`config.mk`:
```
export PLATFORM = asap7
export DESIGN_NAME = lfsr_parity_flat
export DESIGN_NICKNAME = d
export VERILOG_FILES = /design/src/rtl/lfsr_parity_pkg.sv /design/src/rtl/lfsr_parity_if.sv /design/src/rtl/lfsr_core.sv /design/src/rtl/lfsr_parity.sv /design/src/flat_wrapper.sv
export SDC_FILE = /design/constraint.sdc
export NUM_CORES = 1
export LEC_CHECK = 0
export BUFFER_PORTS_ARGS = -buffer_cell BUFx2_ASAP7_75t_R
export CORE_AREA = 1 1 5.1 5.3
export CORNER = WC
export DETAILED_ROUTE_END_ITERATION = 12
export DIE_AREA = 0 0 6.1 6.3
export PLACE_DENSITY = 0.58
export SETUP_SLACK_MARGIN = 30.0
export SLEW_MARGIN = 20
export SYNTH_ARGS = -nofsm -noshare
export SYNTH_HDL_FRONTEND = slang
export SYNTH_SLANG_ARGS = --single-unit
```
`constraint.sdc`:
```
# times in ps, capacitances in fF
create_clock -name clk -period 230 [get_ports clk]
set_clock_uncertainty 10 [all_clocks]
set_input_delay 34.5 -clock clk [delete_from_list [all_inputs] [get_ports clk]]
set_output_delay 34.5 -clock clk [all_outputs]
set_load 1 [all_outputs]
```
`src/rtl/lfsr_parity_pkg.sv`:
```
// Shared widths, reset seed, feedback taps and helpers for the lfsr_parity block.
// Build option: define LFSR_PARITY_ODD_EN for odd parity over the output word.
package lfsr_parity_pkg;

    localparam int unsigned LFSR_WIDTH = 7;
    localparam int unsigned OUT_WIDTH  = LFSR_WIDTH + 1;

    typedef logic [LFSR_WIDTH-1:0] lfsr_state_t;

    // Output word: parity on top, LFSR state below.
    typedef struct packed {
        logic        parity;
        lfsr_state_t state;
    } lfsr_word_t;

    localparam lfsr_state_t LFSR_SEED = 7'h01;
    localparam lfsr_state_t LFSR_TAPS = 7'h60;

    // Feedback bit: XOR of the tapped state bits (x^7 + x^6 + 1).
    function automatic logic lfsr_feedback(input lfsr_state_t s);
        return ^(s & LFSR_TAPS);
    endfunction

    // Parity bit appended to the state so the whole word has the chosen parity.
    function automatic logic parity_bit(input lfsr_state_t s);
`ifdef LFSR_PARITY_ODD_EN
        return ~(^s);
`else
        return ^s;
`endif
    endfunction

endpackage

```
`src/rtl/lfsr_parity_if.sv`:
```
// Output bus of the lfsr_parity block: one 8-bit word per clock.
interface lfsr_parity_if;
    import lfsr_parity_pkg::*;

    logic [OUT_WIDTH-1:0] lfsr_out;

    modport master (output lfsr_out);
    modport slave  (input  lfsr_out);

endinterface

```
`src/rtl/lfsr_core.sv`:
```
// 7-bit maximal-length Fibonacci LFSR with seed reload and all-zero lock-up recovery.
module lfsr_core
    import lfsr_parity_pkg::*;
(
    input  logic        clk,
    input  logic        rst,
    output lfsr_state_t state
);

    lfsr_state_t state_d;

    // Next state: shift in the feedback bit, or reseed if the register ever lands on zero.
    always_comb begin
        state_d = state;
        if (state == '0) begin
            state_d = LFSR_SEED;
        end else begin
            state_d = {state[LFSR_WIDTH-2:0], lfsr_feedback(state)};
        end
    end

    // State register with synchronous seed load.
    always_ff @(posedge clk) begin
        if (rst) begin
            state <= LFSR_SEED;
        end else begin
            state <= state_d;
        end
    end

endmodule

```
`src/rtl/lfsr_parity.sv`:
```
// LFSR pattern generator top: registered 7-bit state plus a parity bit in bit 7.
// Build option: LFSR_PARITY_ODD_EN selects odd parity (default even).
module lfsr_parity
    import lfsr_parity_pkg::*;
(
    input  logic          clk,
    input  logic          rst,
    lfsr_parity_if.master bus
);

    lfsr_state_t state;
    lfsr_word_t  word_c;

    lfsr_core u_core (
        .clk   (clk),
        .rst   (rst),
        .state (state)
    );

    // Parity derived directly from the registered state so it always matches the same cycle.
    always_comb begin
        word_c        = '0;
        word_c.state  = state;
        word_c.parity = parity_bit(state);
    end

    assign bus.lfsr_out = word_c;

endmodule

```
`src/flat_wrapper.sv`:
```
// flat-port wrapper written by rule: the top's interface ports become plain ports
module lfsr_parity_flat import lfsr_parity_pkg::*;
  (clk, rst, bus_lfsr_out);
  lfsr_parity_if bus_i ();
  input  logic clk;
  input  logic rst;
  output wire logic [$bits(bus_i.lfsr_out)-1:0] bus_lfsr_out;
  assign bus_lfsr_out = bus_i.lfsr_out;
  lfsr_parity u_core (.clk(clk), .rst(rst), .bus(bus_i));
endmodule
```
# Word-level counts from Yosys, hierarchy flattened
# Index checks and enable logic that the tools add are counted.
# Widths: inputs -> output; s select.
# totals
ff_bits,7
elab_cells,5
in_bits,2
# classes
n_reduce_logical,4
# op_table
cell,n
$reduce_xor 7->1,2
$logic_not 7->1,1
$reduce_or 2->1,1

# Longest topological paths before layout
# Gate-level depths: netlist of run 1.
# logic_depth
depth_word,2
ltp_mapped,3
ltp_nobuf,3

# By module
# A second synthesis of run 1 with hierarchy kept.
# hier_totals
cells_unflattened,31
area_unflattened_um2,4.578
# modules_own_cells
module,cells_each,n_inst,seq_area_each_um2,area_per_inst_um2
lfsr_core,25,1,2.041,3.528
lfsr_parity,6,1,0.000,1.050

# Least setup slack after synthesis of run 1
# No wires, ideal clock.
# synth_path
path_type,flip-flop to output port
from,register u_core.u_core.state[5]
to,output port bus_lfsr_out[7]
required_time_ps,185.5
path_stages_with_launch,4
path_slack_ps,-35.2
n_path_buf,0
t_arrival_ps,220.7
path_cell_list,DFFHQNx1 XOR2x1 XNOR2x1 XNOR2x1
# synth_between
elab_chain_cells,1
# synth_lines
element,line,text
start: declaration,lfsr_core.sv:7,output lfsr_state_t state
start signal: assignment,lfsr_core.sv:27,state <= state_d;
$reduce_xor 7->1,lfsr_parity_pkg.sv:29,return ^s;
end: declaration,flat_wrapper.sv:7,output wire logic [$bits(bus_i.lfsr_out)-1:0] bus_lfsr_out;
# Every way passes these cells.

# Worst setup path after layout of run 1
# Ends and elaborated chain as after synthesis.

==> results of run 1 <==
==> final cells by class <==
cell class,instances,area [um2],area share [%]
Clock buffer,4,0.2916,3.731
Tap cell,30,0.8748,11.19
Multi-Input combinational cell,15,1.881,24.07
Timing Repair Buffer,27,2.362,30.22
Sequential cell,7,2.041,26.12
Inverter,7,0.3645,4.664
==> placed cells by master, fill, tap and decap left out, drive strengths merged <==
cell type | netlist | routed
AND4 | 2 | 2
XNOR2 | 5 | 5
XOR2 | 1 | 1
BUF | 1 | 31
NOR2 | 6 | 6
OR3 | 1 | 1
INV | 7 | 7
DFFHQN | 7 | 7
==> power breakdown <==
group          internal [uW]  total [uW]  switching [uW]
sequential              29.9        31.0            1.09
combinational           11.3        18.0            6.64
clock                   13.6        23.5            9.92
==> through the flow <==
step	hold WS [ps]	setup TNS (ps)	total power, uW	setup WS, ps	cell area (um2)
final	23.16	-521.9	72.58	-110.4	7.815
after global routing	20.79	-615.9	75.20	-120.4	7.815
after CTS	1.860	-526.9	71.98	-111.2	7.523
after detailed placement	63.82	-108.3	45.75	-52.45	6.415
after global placement	63.65	-105.6	45.62	-49.51	6.415
after floorplan	57.64	-57.44	40.47	-34.74	4.301
==> per-layer routing <==
metal,vias to the layer above,wire length [um],GRT usage (%)
M1,138,-,-
M2,164,28,4.938
M3,16,34,4.638
M4,4,10,2.179
M5,0,1,1.632
M6,0,0,0
M7,-,0,0
==> critical path: stages (launching register included) <==
cell,delay [ps]
DFFHQNx1,88
XOR2x1,51
XNOR2x1,41
XNOR2x1,34
BUFx3,29
==> kinds of logic (layout without fill, tap and decap cells) <==
| logic type | count (synthesis) | count (layout) | synth area share [%] |
|---|---|---|---|
| AND/OR/NAND/NOR | 9 | 9 | 19.32 |
| buffers and inverters | 8 | 38 | 8.814 |
| flip-flops | 7 | 7 | 47.46 |
| XOR/XNOR | 6 | 6 | 24.41 |
==> final timing paths <==
kind                                              from                      to  cells after the start
worst min-delay path                               rst  u_core.u_core.state[4]                      3
worst max-delay path            u_core.u_core.state[5]         bus_lfsr_out[7]                      4
worst min register to register  u_core.u_core.state[3]  u_core.u_core.state[4]                      3
worst max register to register  u_core.u_core.state[5]  u_core.u_core.state[0]                      5
==> repair_timing <==
item                                    4_1_cts  5_1_grt
hold buffers                                  0        1
pin swaps                                     2        1
endpoints found under the hold margin         0        3
endpoints found under the setup margin       10       15
setup buffers                                 8        0
resized for setup                            16        6
==> results.sh, run 1 <==
export IMPL_die_w_um=6.100
export IMPL_top_regs="u_core.u_core.state x7"
export IMPL_yosys_warnings=1
export IMPL_synth_top_cell_area_share_pct=47.46
export IMPL_cts_made_buffers=3
export IMPL_min_period_ps=340.4
export IMPL_post_synth_cell_area_avg_um2=0.1434
export IMPL_final_max_slew_viol_count=0
export IMPL_critPathKind="flop to output pin"
export IMPL_core_area_um2=16.40
export IMPL_cp_data_required_time_ps=186
export IMPL_setup_slack_ps=-110.4
export IMPL_drive_gt1_share_pct=60.00
export IMPL_dieHeight_um=6.300
export IMPL_place_hpwl_um=53.50
export IMPL_io_pins=10
export IMPL_cts_clk_slew_worst_paths_ps=23
export IMPL_wl_per_cell_um=0.8333
export IMPL_dpl_cell_count=77
export IMPL_grt_ovfl_total=0
export IMPL_largest_reg_flops=7
export IMPL_grt_usage_pct=2.676
export IMPL_grt_pass1_wl_um=123
export IMPL_final_cells=90
export IMPL_cts_sinks=7
export IMPL_reg2reg_slack_ps=-64
export IMPL_synth_seq_cells=7
export IMPL_synth_cells_most_frequent="DFFHQNx1 (7), INVx1 (7), NOR2x1 (6), XNOR2x1 (5), AND4x1 (2)"
export IMPL_drc=0
export IMPL_num_vias=322
export IMPL_fillers=106
export IMPL_synthTopCellsByArea="DFFHQNx1 (47%), XNOR2x1 (20%), NOR2x1 (12%)"
export IMPL_syn_num_nets=32
export IMPL_max_freq_mhz=2938
export IMPL_clockBufferDepth=2
export IMPL_grt_setup_unrepaired="true"
export IMPL_irDropWorstVdd_mv=2.183
export IMPL_routed_via_density=3.578
export IMPL_htree_levels=1
export IMPL_firstDrtPassIters=1
export IMPL_cap_viol_max_count=0
export IMPL_p_leak_uw=0.1073
export IMPL_synth_seq_area_share_pct=47.46
export IMPL_ant_nets=0
export IMPL_synth_ff_type="DFFHQNx1"
export IMPL_drt_iter0_markers=0
export IMPL_hold_class="input port to flop"
export IMPL_top_register="u_core.u_core.state"
export IMPL_clk_latency_ps=54
export IMPL_yosysTopAreaCell="DFFHQNx1"
export IMPL_row_count=15
export IMPL_end_kind="output pin"
export IMPL_antenna_cells=0
export IMPL_place_gp_congestion=0.4749
export IMPL_synthCells=30
export IMPL_area_delta_synth_final_pct=81.70
export IMPL_final_nets=63
export IMPL_synth_area_um2=4.301
export IMPL_worst_setup_path_start_kind="flop"
export IMPL_grt_max_degree=8
export IMPL_grt_pass1_vias=336
export IMPL_path_max_fanout=2
export IMPL_tritoncts="built"
export IMPL_die_area_um2=38.43
export IMPL_cts_root_buf="BUFx2"
export IMPL_finalSetupViolations=10
export IMPL_violations="negative setup slack"
export IMPL_finalHoldViolations=0
export IMPL_ys_types=8
export IMPL_async_flop_share_pct=0
export IMPL_maxSlewHeadroom_pct=82.11
export IMPL_worstMarginPinSlew_ps=57.25
export IMPL_port_buffers=9
export IMPL_arrival_ps=296
export IMPL_p_per_area_mw_per_mm2=9288
export IMPL_fin_crit_sh_pct=148.0
export IMPL_fin_util_pct=47.64
export IMPL_outcome="finished, violations left"
export IMPL_wirelength_um=75
export IMPL_initial_core_util_pct=26.22
(Power assumes the default switching activity.)
==> run 2: changes to the inputs <==
- PLACE_DENSITY: 0.58 -> 0.6
- SYNTH_HIERARCHICAL: not set -> 1
- SYNTH_MINIMUM_KEEP_SIZE: not set -> 0
==> run 2 against run 1 <==
Effect of this change: the run still ends with negative setup slack unresolved; die area did not move; synthesized cell count grew 3.3%; combinational power down 3%; sequential cell count is the same; critical path depth rose by 1; first-iteration DRC count unchanged; core utilization increased by 1.6 points; register-to-register slack gained 32 ps; largest cell class unchanged.
==> results.sh, run 2 <==
export IMPL_outcome="finished, violations left"
export IMPL_violations="negative setup slack"
export IMPL_synth_seq_area_share_pct=44.59
export IMPL_dr_wl_m3_um=33
export IMPL_grt_usage_pct=2.773
export IMPL_hold_depth=3
export IMPL_irDropWorstVdd_mv=2.078
export IMPL_synth_ff_type="DFFHQNx1"
export IMPL_async_flop_share_pct=0
export IMPL_largest_reg_flops=7
export IMPL_port_buffers=9
export IMPL_fillers=86
export IMPL_antenna_cells=0
export IMPL_cts_sinks=7
export IMPL_final_common_cell="BUFx2"
export IMPL_final_max_slew_viol_count=0
export IMPL_final_nets=65
export IMPL_clk_latency_ps=54
export IMPL_dieHeight_um=6.300
export IMPL_tritoncts="built"
export IMPL_die_w_um=6.100
export IMPL_power_frac_comb_pct=24.2
export IMPL_grt_setup_unrepaired="true"
export IMPL_crit_chain="INVx2 -> XOR2x1 -> XNOR2x1 -> XNOR2x1 -> BUFx3"
export IMPL_core_area_um2=16.40
export IMPL_yosys_warnings=34
export IMPL_num_vias=331
export IMPL_wl_per_cell_um=0.7826
export IMPL_pwr_share_clk_pct=33.0
export IMPL_cts_root_buf="BUFx2"
export IMPL_setup_slack_ps=-119.4
export IMPL_p_sw_share_pct=24.85
export IMPL_routed_via_density=3.598
export IMPL_critPathKind="flop to output pin"
export IMPL_grt_pass1_vias=340
export IMPL_htree_levels=1
export IMPL_clockBufferDepth=2
export IMPL_routedLengthm2_um=24
export IMPL_synth_area_um2=4.578
export IMPL_grt_ovfl_total=0
export IMPL_firstDrtPassIters=1
export IMPL_top_register="u_core/u_core/state"
export IMPL_grt_max_degree=8
export IMPL_arrival_ps=305
export IMPL_multi_input_area_um2=2.158
export IMPL_post_synth_cell_area_avg_um2=0.1477
export IMPL_place_hpwl_um=57.20
export IMPL_max_freq_mhz=2862
export IMPL_cp_data_required_time_ps=186
export IMPL_end_kind="output pin"
export IMPL_path_max_fanout=2
export IMPL_ant_nets=0
export IMPL_grt_pass1_wl_um=124
export IMPL_drive_gt1_share_pct=66.13
export IMPL_place_gp_congestion=0.4576
export IMPL_worst_path_most_repeated_cell="XNOR2x1"
export IMPL_hold_class="input port to flop"
export IMPL_final_cells=92
export IMPL_synth_seq_cells=7
export IMPL_top_regs="u_core/u_core/state x7"
export IMPL_yosysTopAreaCell="DFFHQNx1"
export IMPL_power_switching_uw=17.93
export IMPL_slowest_stage="DFFHQNx1"
export IMPL_r2r_cells=4
export IMPL_ys_types=10
export IMPL_fin_crit_sh_pct=151.9
export IMPL_finalSetupViolations=9
export IMPL_io_pins=10
export IMPL_worstMarginPinSlew_ps=58.70
export IMPL_seqPwrFrac_pct=42.8
export IMPL_synthCells=31
export IMPL_finalHoldViolations=0
export IMPL_slowest_delay_ps=86
export IMPL_synthTopCellsByArea="DFFHQNx1 (45%), XNOR2x1 (15%), NOR2x1 (11%)"
export IMPL_syn_num_nets=33
export IMPL_row_count=15
export IMPL_maxSlewHeadroom_pct=81.66
export IMPL_highest_layer="M5"
export IMPL_seqCellArea_um2=2.041
export IMPL_m4_length_um=11
export IMPL_synth_top_cell_area_share_pct=44.59
export IMPL_cts_made_buffers=3
export IMPL_die_area_um2=38.43
export IMPL_synth_cells_most_frequent="DFFHQNx1 (7), INVx1 (7), NOR2x1 (6), XNOR2x1 (4), XOR2x1 (2)"
export IMPL_internal_power_uw=54.08
export IMPL_p_leak_uw=0.1160
export IMPL_worst_setup_path_start_kind="flop"
export IMPL_area_delta_synth_final_pct=76.44
export IMPL_final_cell_mix="BUFx2 (22), BUFx3 (8), INVx2 (7), DFFHQNx1 (7), NOR2x1 (6)"
export IMPL_dpl_cell_count=82
export IMPL_initial_core_util_pct=27.91
export IMPL_wirelength_um=72
export IMPL_cts_clk_slew_worst_paths_ps=23
export IMPL_setup_tns_ps=-447.8
export IMPL_p_per_area_mw_per_mm2=8929
export IMPL_cap_viol_max_count=0
export IMPL_min_period_ps=349.4
export IMPL_drc=0
export IMPL_drt_iter0_markers=0
run 2: cell count changes after synthesis:
cell / change
AND3x1: +1
AND4x1: -1
AO211x2: +1
OR3x2: -1
XNOR2x1: -1
XOR2x1: +1
XOR2x2: +1
run 2: cell type report:
| type | count | share of cell area [%] |
|---|---|---|
| repair buffers | 28 | 28.52 |
| multi-input cells | 16 | 26.71 |
| flip-flops and latches | 7 | 25.27 |
| well taps | 30 | 10.83 |
| inverters | 7 | 5.054 |
| clock buffers | 4 | 3.610 |
run 2: per-stage QoR:
step / total power, uW / instance area [um2] / setup slack (ps) / utilization [%] / hold WS, ps
floorplan: 40.67 / 4.636 / -48.12 / - / 58.41
global placement: 46.21 / 7.042 / -66.07 / 42.93 / 62.62
detailed placement: 46.34 / 7.042 / -64.90 / 42.93 / 62.92
CTS: 72.64 / 7.975 / -123.0 / 48.62 / 22.24
global route: 75.23 / 8.077 / -136.8 / 49.24 / 21.58
finish: 72.12 / 8.077 / -119.4 / 49.24 / 23.91
run 2: critical path: cells and delay by family (launching register included):
family / cells / cell delay [ps]
xor+xnor: 3 / 113
flops: 1 / 86
buf+inv: 2 / 51
run 2: power by group through the flow:
stage / Clock (uW) / Sequential (uW) / Combinational [uW]
CTS: 24.6 / 30.9 / 17.2
global route: 25.9 / 30.9 / 18.5
detailed placement: 0 / 31.6 / 14.7
finish: 23.8 / 30.9 / 17.5
floorplan: 0 / 32.1 / 8.60
global placement: 0 / 31.6 / 14.6
run 2: repair_timing:
action / CTS / global route
setup endpoints to repair: 9 / 11
endpoints found under the hold margin: 1 / 0
hold buffers: 1 / 0
pin swaps: 2 / 0
setup buffers: 4 / 2
resized for setup: 13 / 2
run 2: path summary, 6_finish.rpt:
path                           from                      to  slack [ps]
max          u_core/u_core/state[2]         bus_lfsr_out[7]        -119
min                             rst  u_core/u_core/state[5]          24
max reg2reg  u_core/u_core/state[1]  u_core/u_core/state[0]         -32
min reg2reg  u_core/u_core/state[4]  u_core/u_core/state[5]          93
run 2: logic make-up after synthesis:
logic type | after synthesis | share of synthesized area, %
xor+xnor | 7 | 26.43
flops | 7 | 44.59
buf+inv | 8 | 8.280
compound gates | 1 | 5.096
simple gates | 8 | 15.61
run 2: per-layer routing:
metal / global-route usage (%) / vias to the layer above
M1: - / 142
M2: 4.737 / 163
M3: 4.638 / 20
M4: 2.867 / 6
M5: 1.741 / 0
M6: 0 / 0
M7: 0 / -
==> run 3: changes to the inputs <==
- CORE_AREA: 1 1 5.1 5.3 -> 0.8 0.8 4.9 5.1
- DIE_AREA: 0 0 6.1 6.3 -> 0 0 5.7 5.9
- SKIP_CTS_REPAIR_TIMING: not set -> 1
==> run 3 against run 2 <==
Effect of this change: the flow finishes with violations (negative hold slack, negative setup slack); worst hold slack got worse by 24 ps; combinational power decreased by 3%; largest power group unchanged; clock power increased by 3%; die area decreased by 12%; critical path depth unchanged; routed wire length increased by 2.8%; cell area decreased by 1.4%; global-route usage increased by 0.23 points; non-clock buffer count decreased by 2; sequential power about the same; clock-buffer cell count unchanged.
==> results.sh, run 3 (synthesis gave the netlist of run 2 again) <==
export IMPL_clk_latency_ps=56
export IMPL_reg2reg_slack_ps=-38
export IMPL_cts_sinks=7
export IMPL_final_area_um2=7.961
export IMPL_drc=0
export IMPL_die_w_um=5.700
export IMPL_path_max_fanout=2
export IMPL_grt_max_degree=8
export IMPL_cts_root_buf="BUFx2"
export IMPL_arrival_ps=309
export IMPL_grt_ovfl_total=0
export IMPL_finalHoldViolations=1
export IMPL_wirelength_um=74
export IMPL_setup_tns_ps=-417.2
export IMPL_routed_via_density=3.589
export IMPL_p_per_area_mw_per_mm2=9076
export IMPL_worstMarginPinSlew_ps=59.42
export IMPL_grt_use_m2_pct=5.844
export IMPL_place_gp_congestion=0.4583
export IMPL_cts_made_buffers=3
export IMPL_final_nets=63
export IMPL_fillers=96
export IMPL_timing_critical_path_buf_inv=2
export IMPL_worst_path_stages=5
export IMPL_row_count=15
export IMPL_tritoncts="built"
export IMPL_hold_class="input port to flop"
export IMPL_r2r_end="u_core/u_core/state[0]"
export IMPL_hold_ws_ps=-0.06358
export IMPL_port_buffers=9
export IMPL_worst_setup_path_start_kind="flop"
export IMPL_postPlaceCellArea_um2=7.042
export IMPL_max_freq_mhz=2832
export IMPL_hold_depth=2
export IMPL_r2r_cells=4
export IMPL_seqPwrFrac_pct=42.7
export IMPL_min_period_ps=353.1
export IMPL_place_hpwl_um=55.30
export IMPL_drt_iter0_markers=0
export IMPL_slowest_stage="DFFHQNx1"
export IMPL_dieHeight_um=5.900
export IMPL_p_leak_uw=0.1136
export IMPL_fin_crit_sh_pct=153.5
export IMPL_slowest_delay_ps=87
export IMPL_htree_levels=1
export IMPL_final_cell_mix="BUFx2 (22), INVx2 (7), DFFHQNx1 (7)"
export IMPL_p_total_uw=72.25
export IMPL_critPathKind="flop to output pin"
export IMPL_outcome="finished, violations left"
export IMPL_irDropWorstVdd_mv=1.836
export IMPL_crit_chain="INVx2 -> XOR2x1 -> XNOR2x1 -> XNOR2x1 -> BUFx3"
export IMPL_ant_nets=0
export IMPL_power_switching_uw=18.47
export IMPL_hold_end="u_core/u_core/state[3]"
export IMPL_finalSetupViolations=9
export IMPL_area_delta_synth_final_pct=73.89
export IMPL_hp_start="rst"
export IMPL_cts_clk_slew_worst_paths_ps=25
export IMPL_antenna_cells=0
export IMPL_initial_core_util_pct=27.91
export IMPL_cp_data_required_time_ps=186
export IMPL_die_area_um2=33.63
export IMPL_core_area_um2=16.40
export IMPL_worst_path_most_repeated_cell="XNOR2x1"
export IMPL_top_register="u_core/u_core/state"
export IMPL_setup_slack_ps=-123.1
export IMPL_top_usage_layer="M2"
export IMPL_grt_pass1_wl_um=119
export IMPL_drive_gt1_share_pct=65.00
export IMPL_io_pins=10
export IMPL_num_vias=323
export IMPL_wl_per_cell_um=0.8222
export IMPL_grt_setup_unrepaired="true"
export IMPL_fin_util_pct=48.53
export IMPL_m3_usage_pct=4.734
export IMPL_maxSlewHeadroom_pct=81.43
export IMPL_final_common_cell="BUFx2"
export IMPL_final_max_slew_viol_count=0
export IMPL_violations="negative hold slack, negative setup slack"
export IMPL_pwr_share_clk_pct=34.0
export IMPL_grt_usage_pct=2.998
export IMPL_p_sw_share_pct=25.56
export IMPL_end_kind="output pin"
export IMPL_r2r_start="u_core/u_core/state[5]"
export IMPL_gr_usage_m4_pct=1.724
export IMPL_critPathTopFamily="XOR/XNOR gates"
export IMPL_clockBufferDepth=2
export IMPL_largest_reg_flops=7
export IMPL_cap_viol_max_count=0
export IMPL_internal_power_uw=53.67
export IMPL_grt_pass1_vias=293
export IMPL_firstDrtPassIters=1
export IMPL_top_regs="u_core/u_core/state x7"
export IMPL_power_frac_comb_pct=23.3
-- run 3: changes by cell type in the layout (fill, tap and decap cells not counted) --
cell    previous run  this run
BUFx6f             2         3
BUFx3              8         5
-- run 3: how the worst max path moves through the flow --
stage	start	end	slack, ps
floorplan	u_core/u_core/state[3]	bus_lfsr_out[7]	-48
global placement	u_core/u_core/state[6]	bus_lfsr_out[7]	-64
detailed placement	u_core/u_core/state[3]	bus_lfsr_out[7]	-66
CTS	u_core/u_core/state[3]	bus_lfsr_out[7]	-130
global route	u_core/u_core/state[2]	bus_lfsr_out[7]	-135
finish	u_core/u_core/state[3]	bus_lfsr_out[7]	-123
-- run 3: power groups by stage --
stage | Clock [uW] | Sequential [uW] | Combinational, uW
floorplan | 0 | 32.1 | 8.60
global placement | 0 | 31.6 | 14.6
detailed placement | 0 | 31.6 | 14.7
CTS | 24.6 | 30.7 | 14.8
global route | 26.7 | 30.9 | 17.7
finish | 24.5 | 30.8 | 16.9
-- run 3: final cells by class --
| class | instances | area [um2] | share of cell area, % |
|---|---|---|---|
| Clock buffer | 4 | 0.2916 | 3.663 |
| Inverter | 7 | 0.4082 | 5.128 |
| Multi-Input combinational cell | 16 | 2.158 | 27.11 |
| Sequential cell | 7 | 2.041 | 25.64 |
| Tap cell | 30 | 0.8748 | 10.99 |
| Timing Repair Buffer | 26 | 2.187 | 27.47 |
-- run 3: through the flow --
stage,setup WS [ps],hold slack (ps),cells
final,-123.1,-0.06358,90
after global routing,-134.6,0.4725,90
after CTS,-130.4,0.9985,86
after detailed placement,-65.52,63.26,82
after global placement,-64.24,62.54,82
after floorplan,-48.12,58.41,31
-- run 3: metal layers --
metal / vias up / wire [um]
M1: 136 / -
M2: 165 / 31
M3: 17 / 34
M4: 5 / 5
M5: 0 / 4
M6: 0 / 0
M7: - / 0
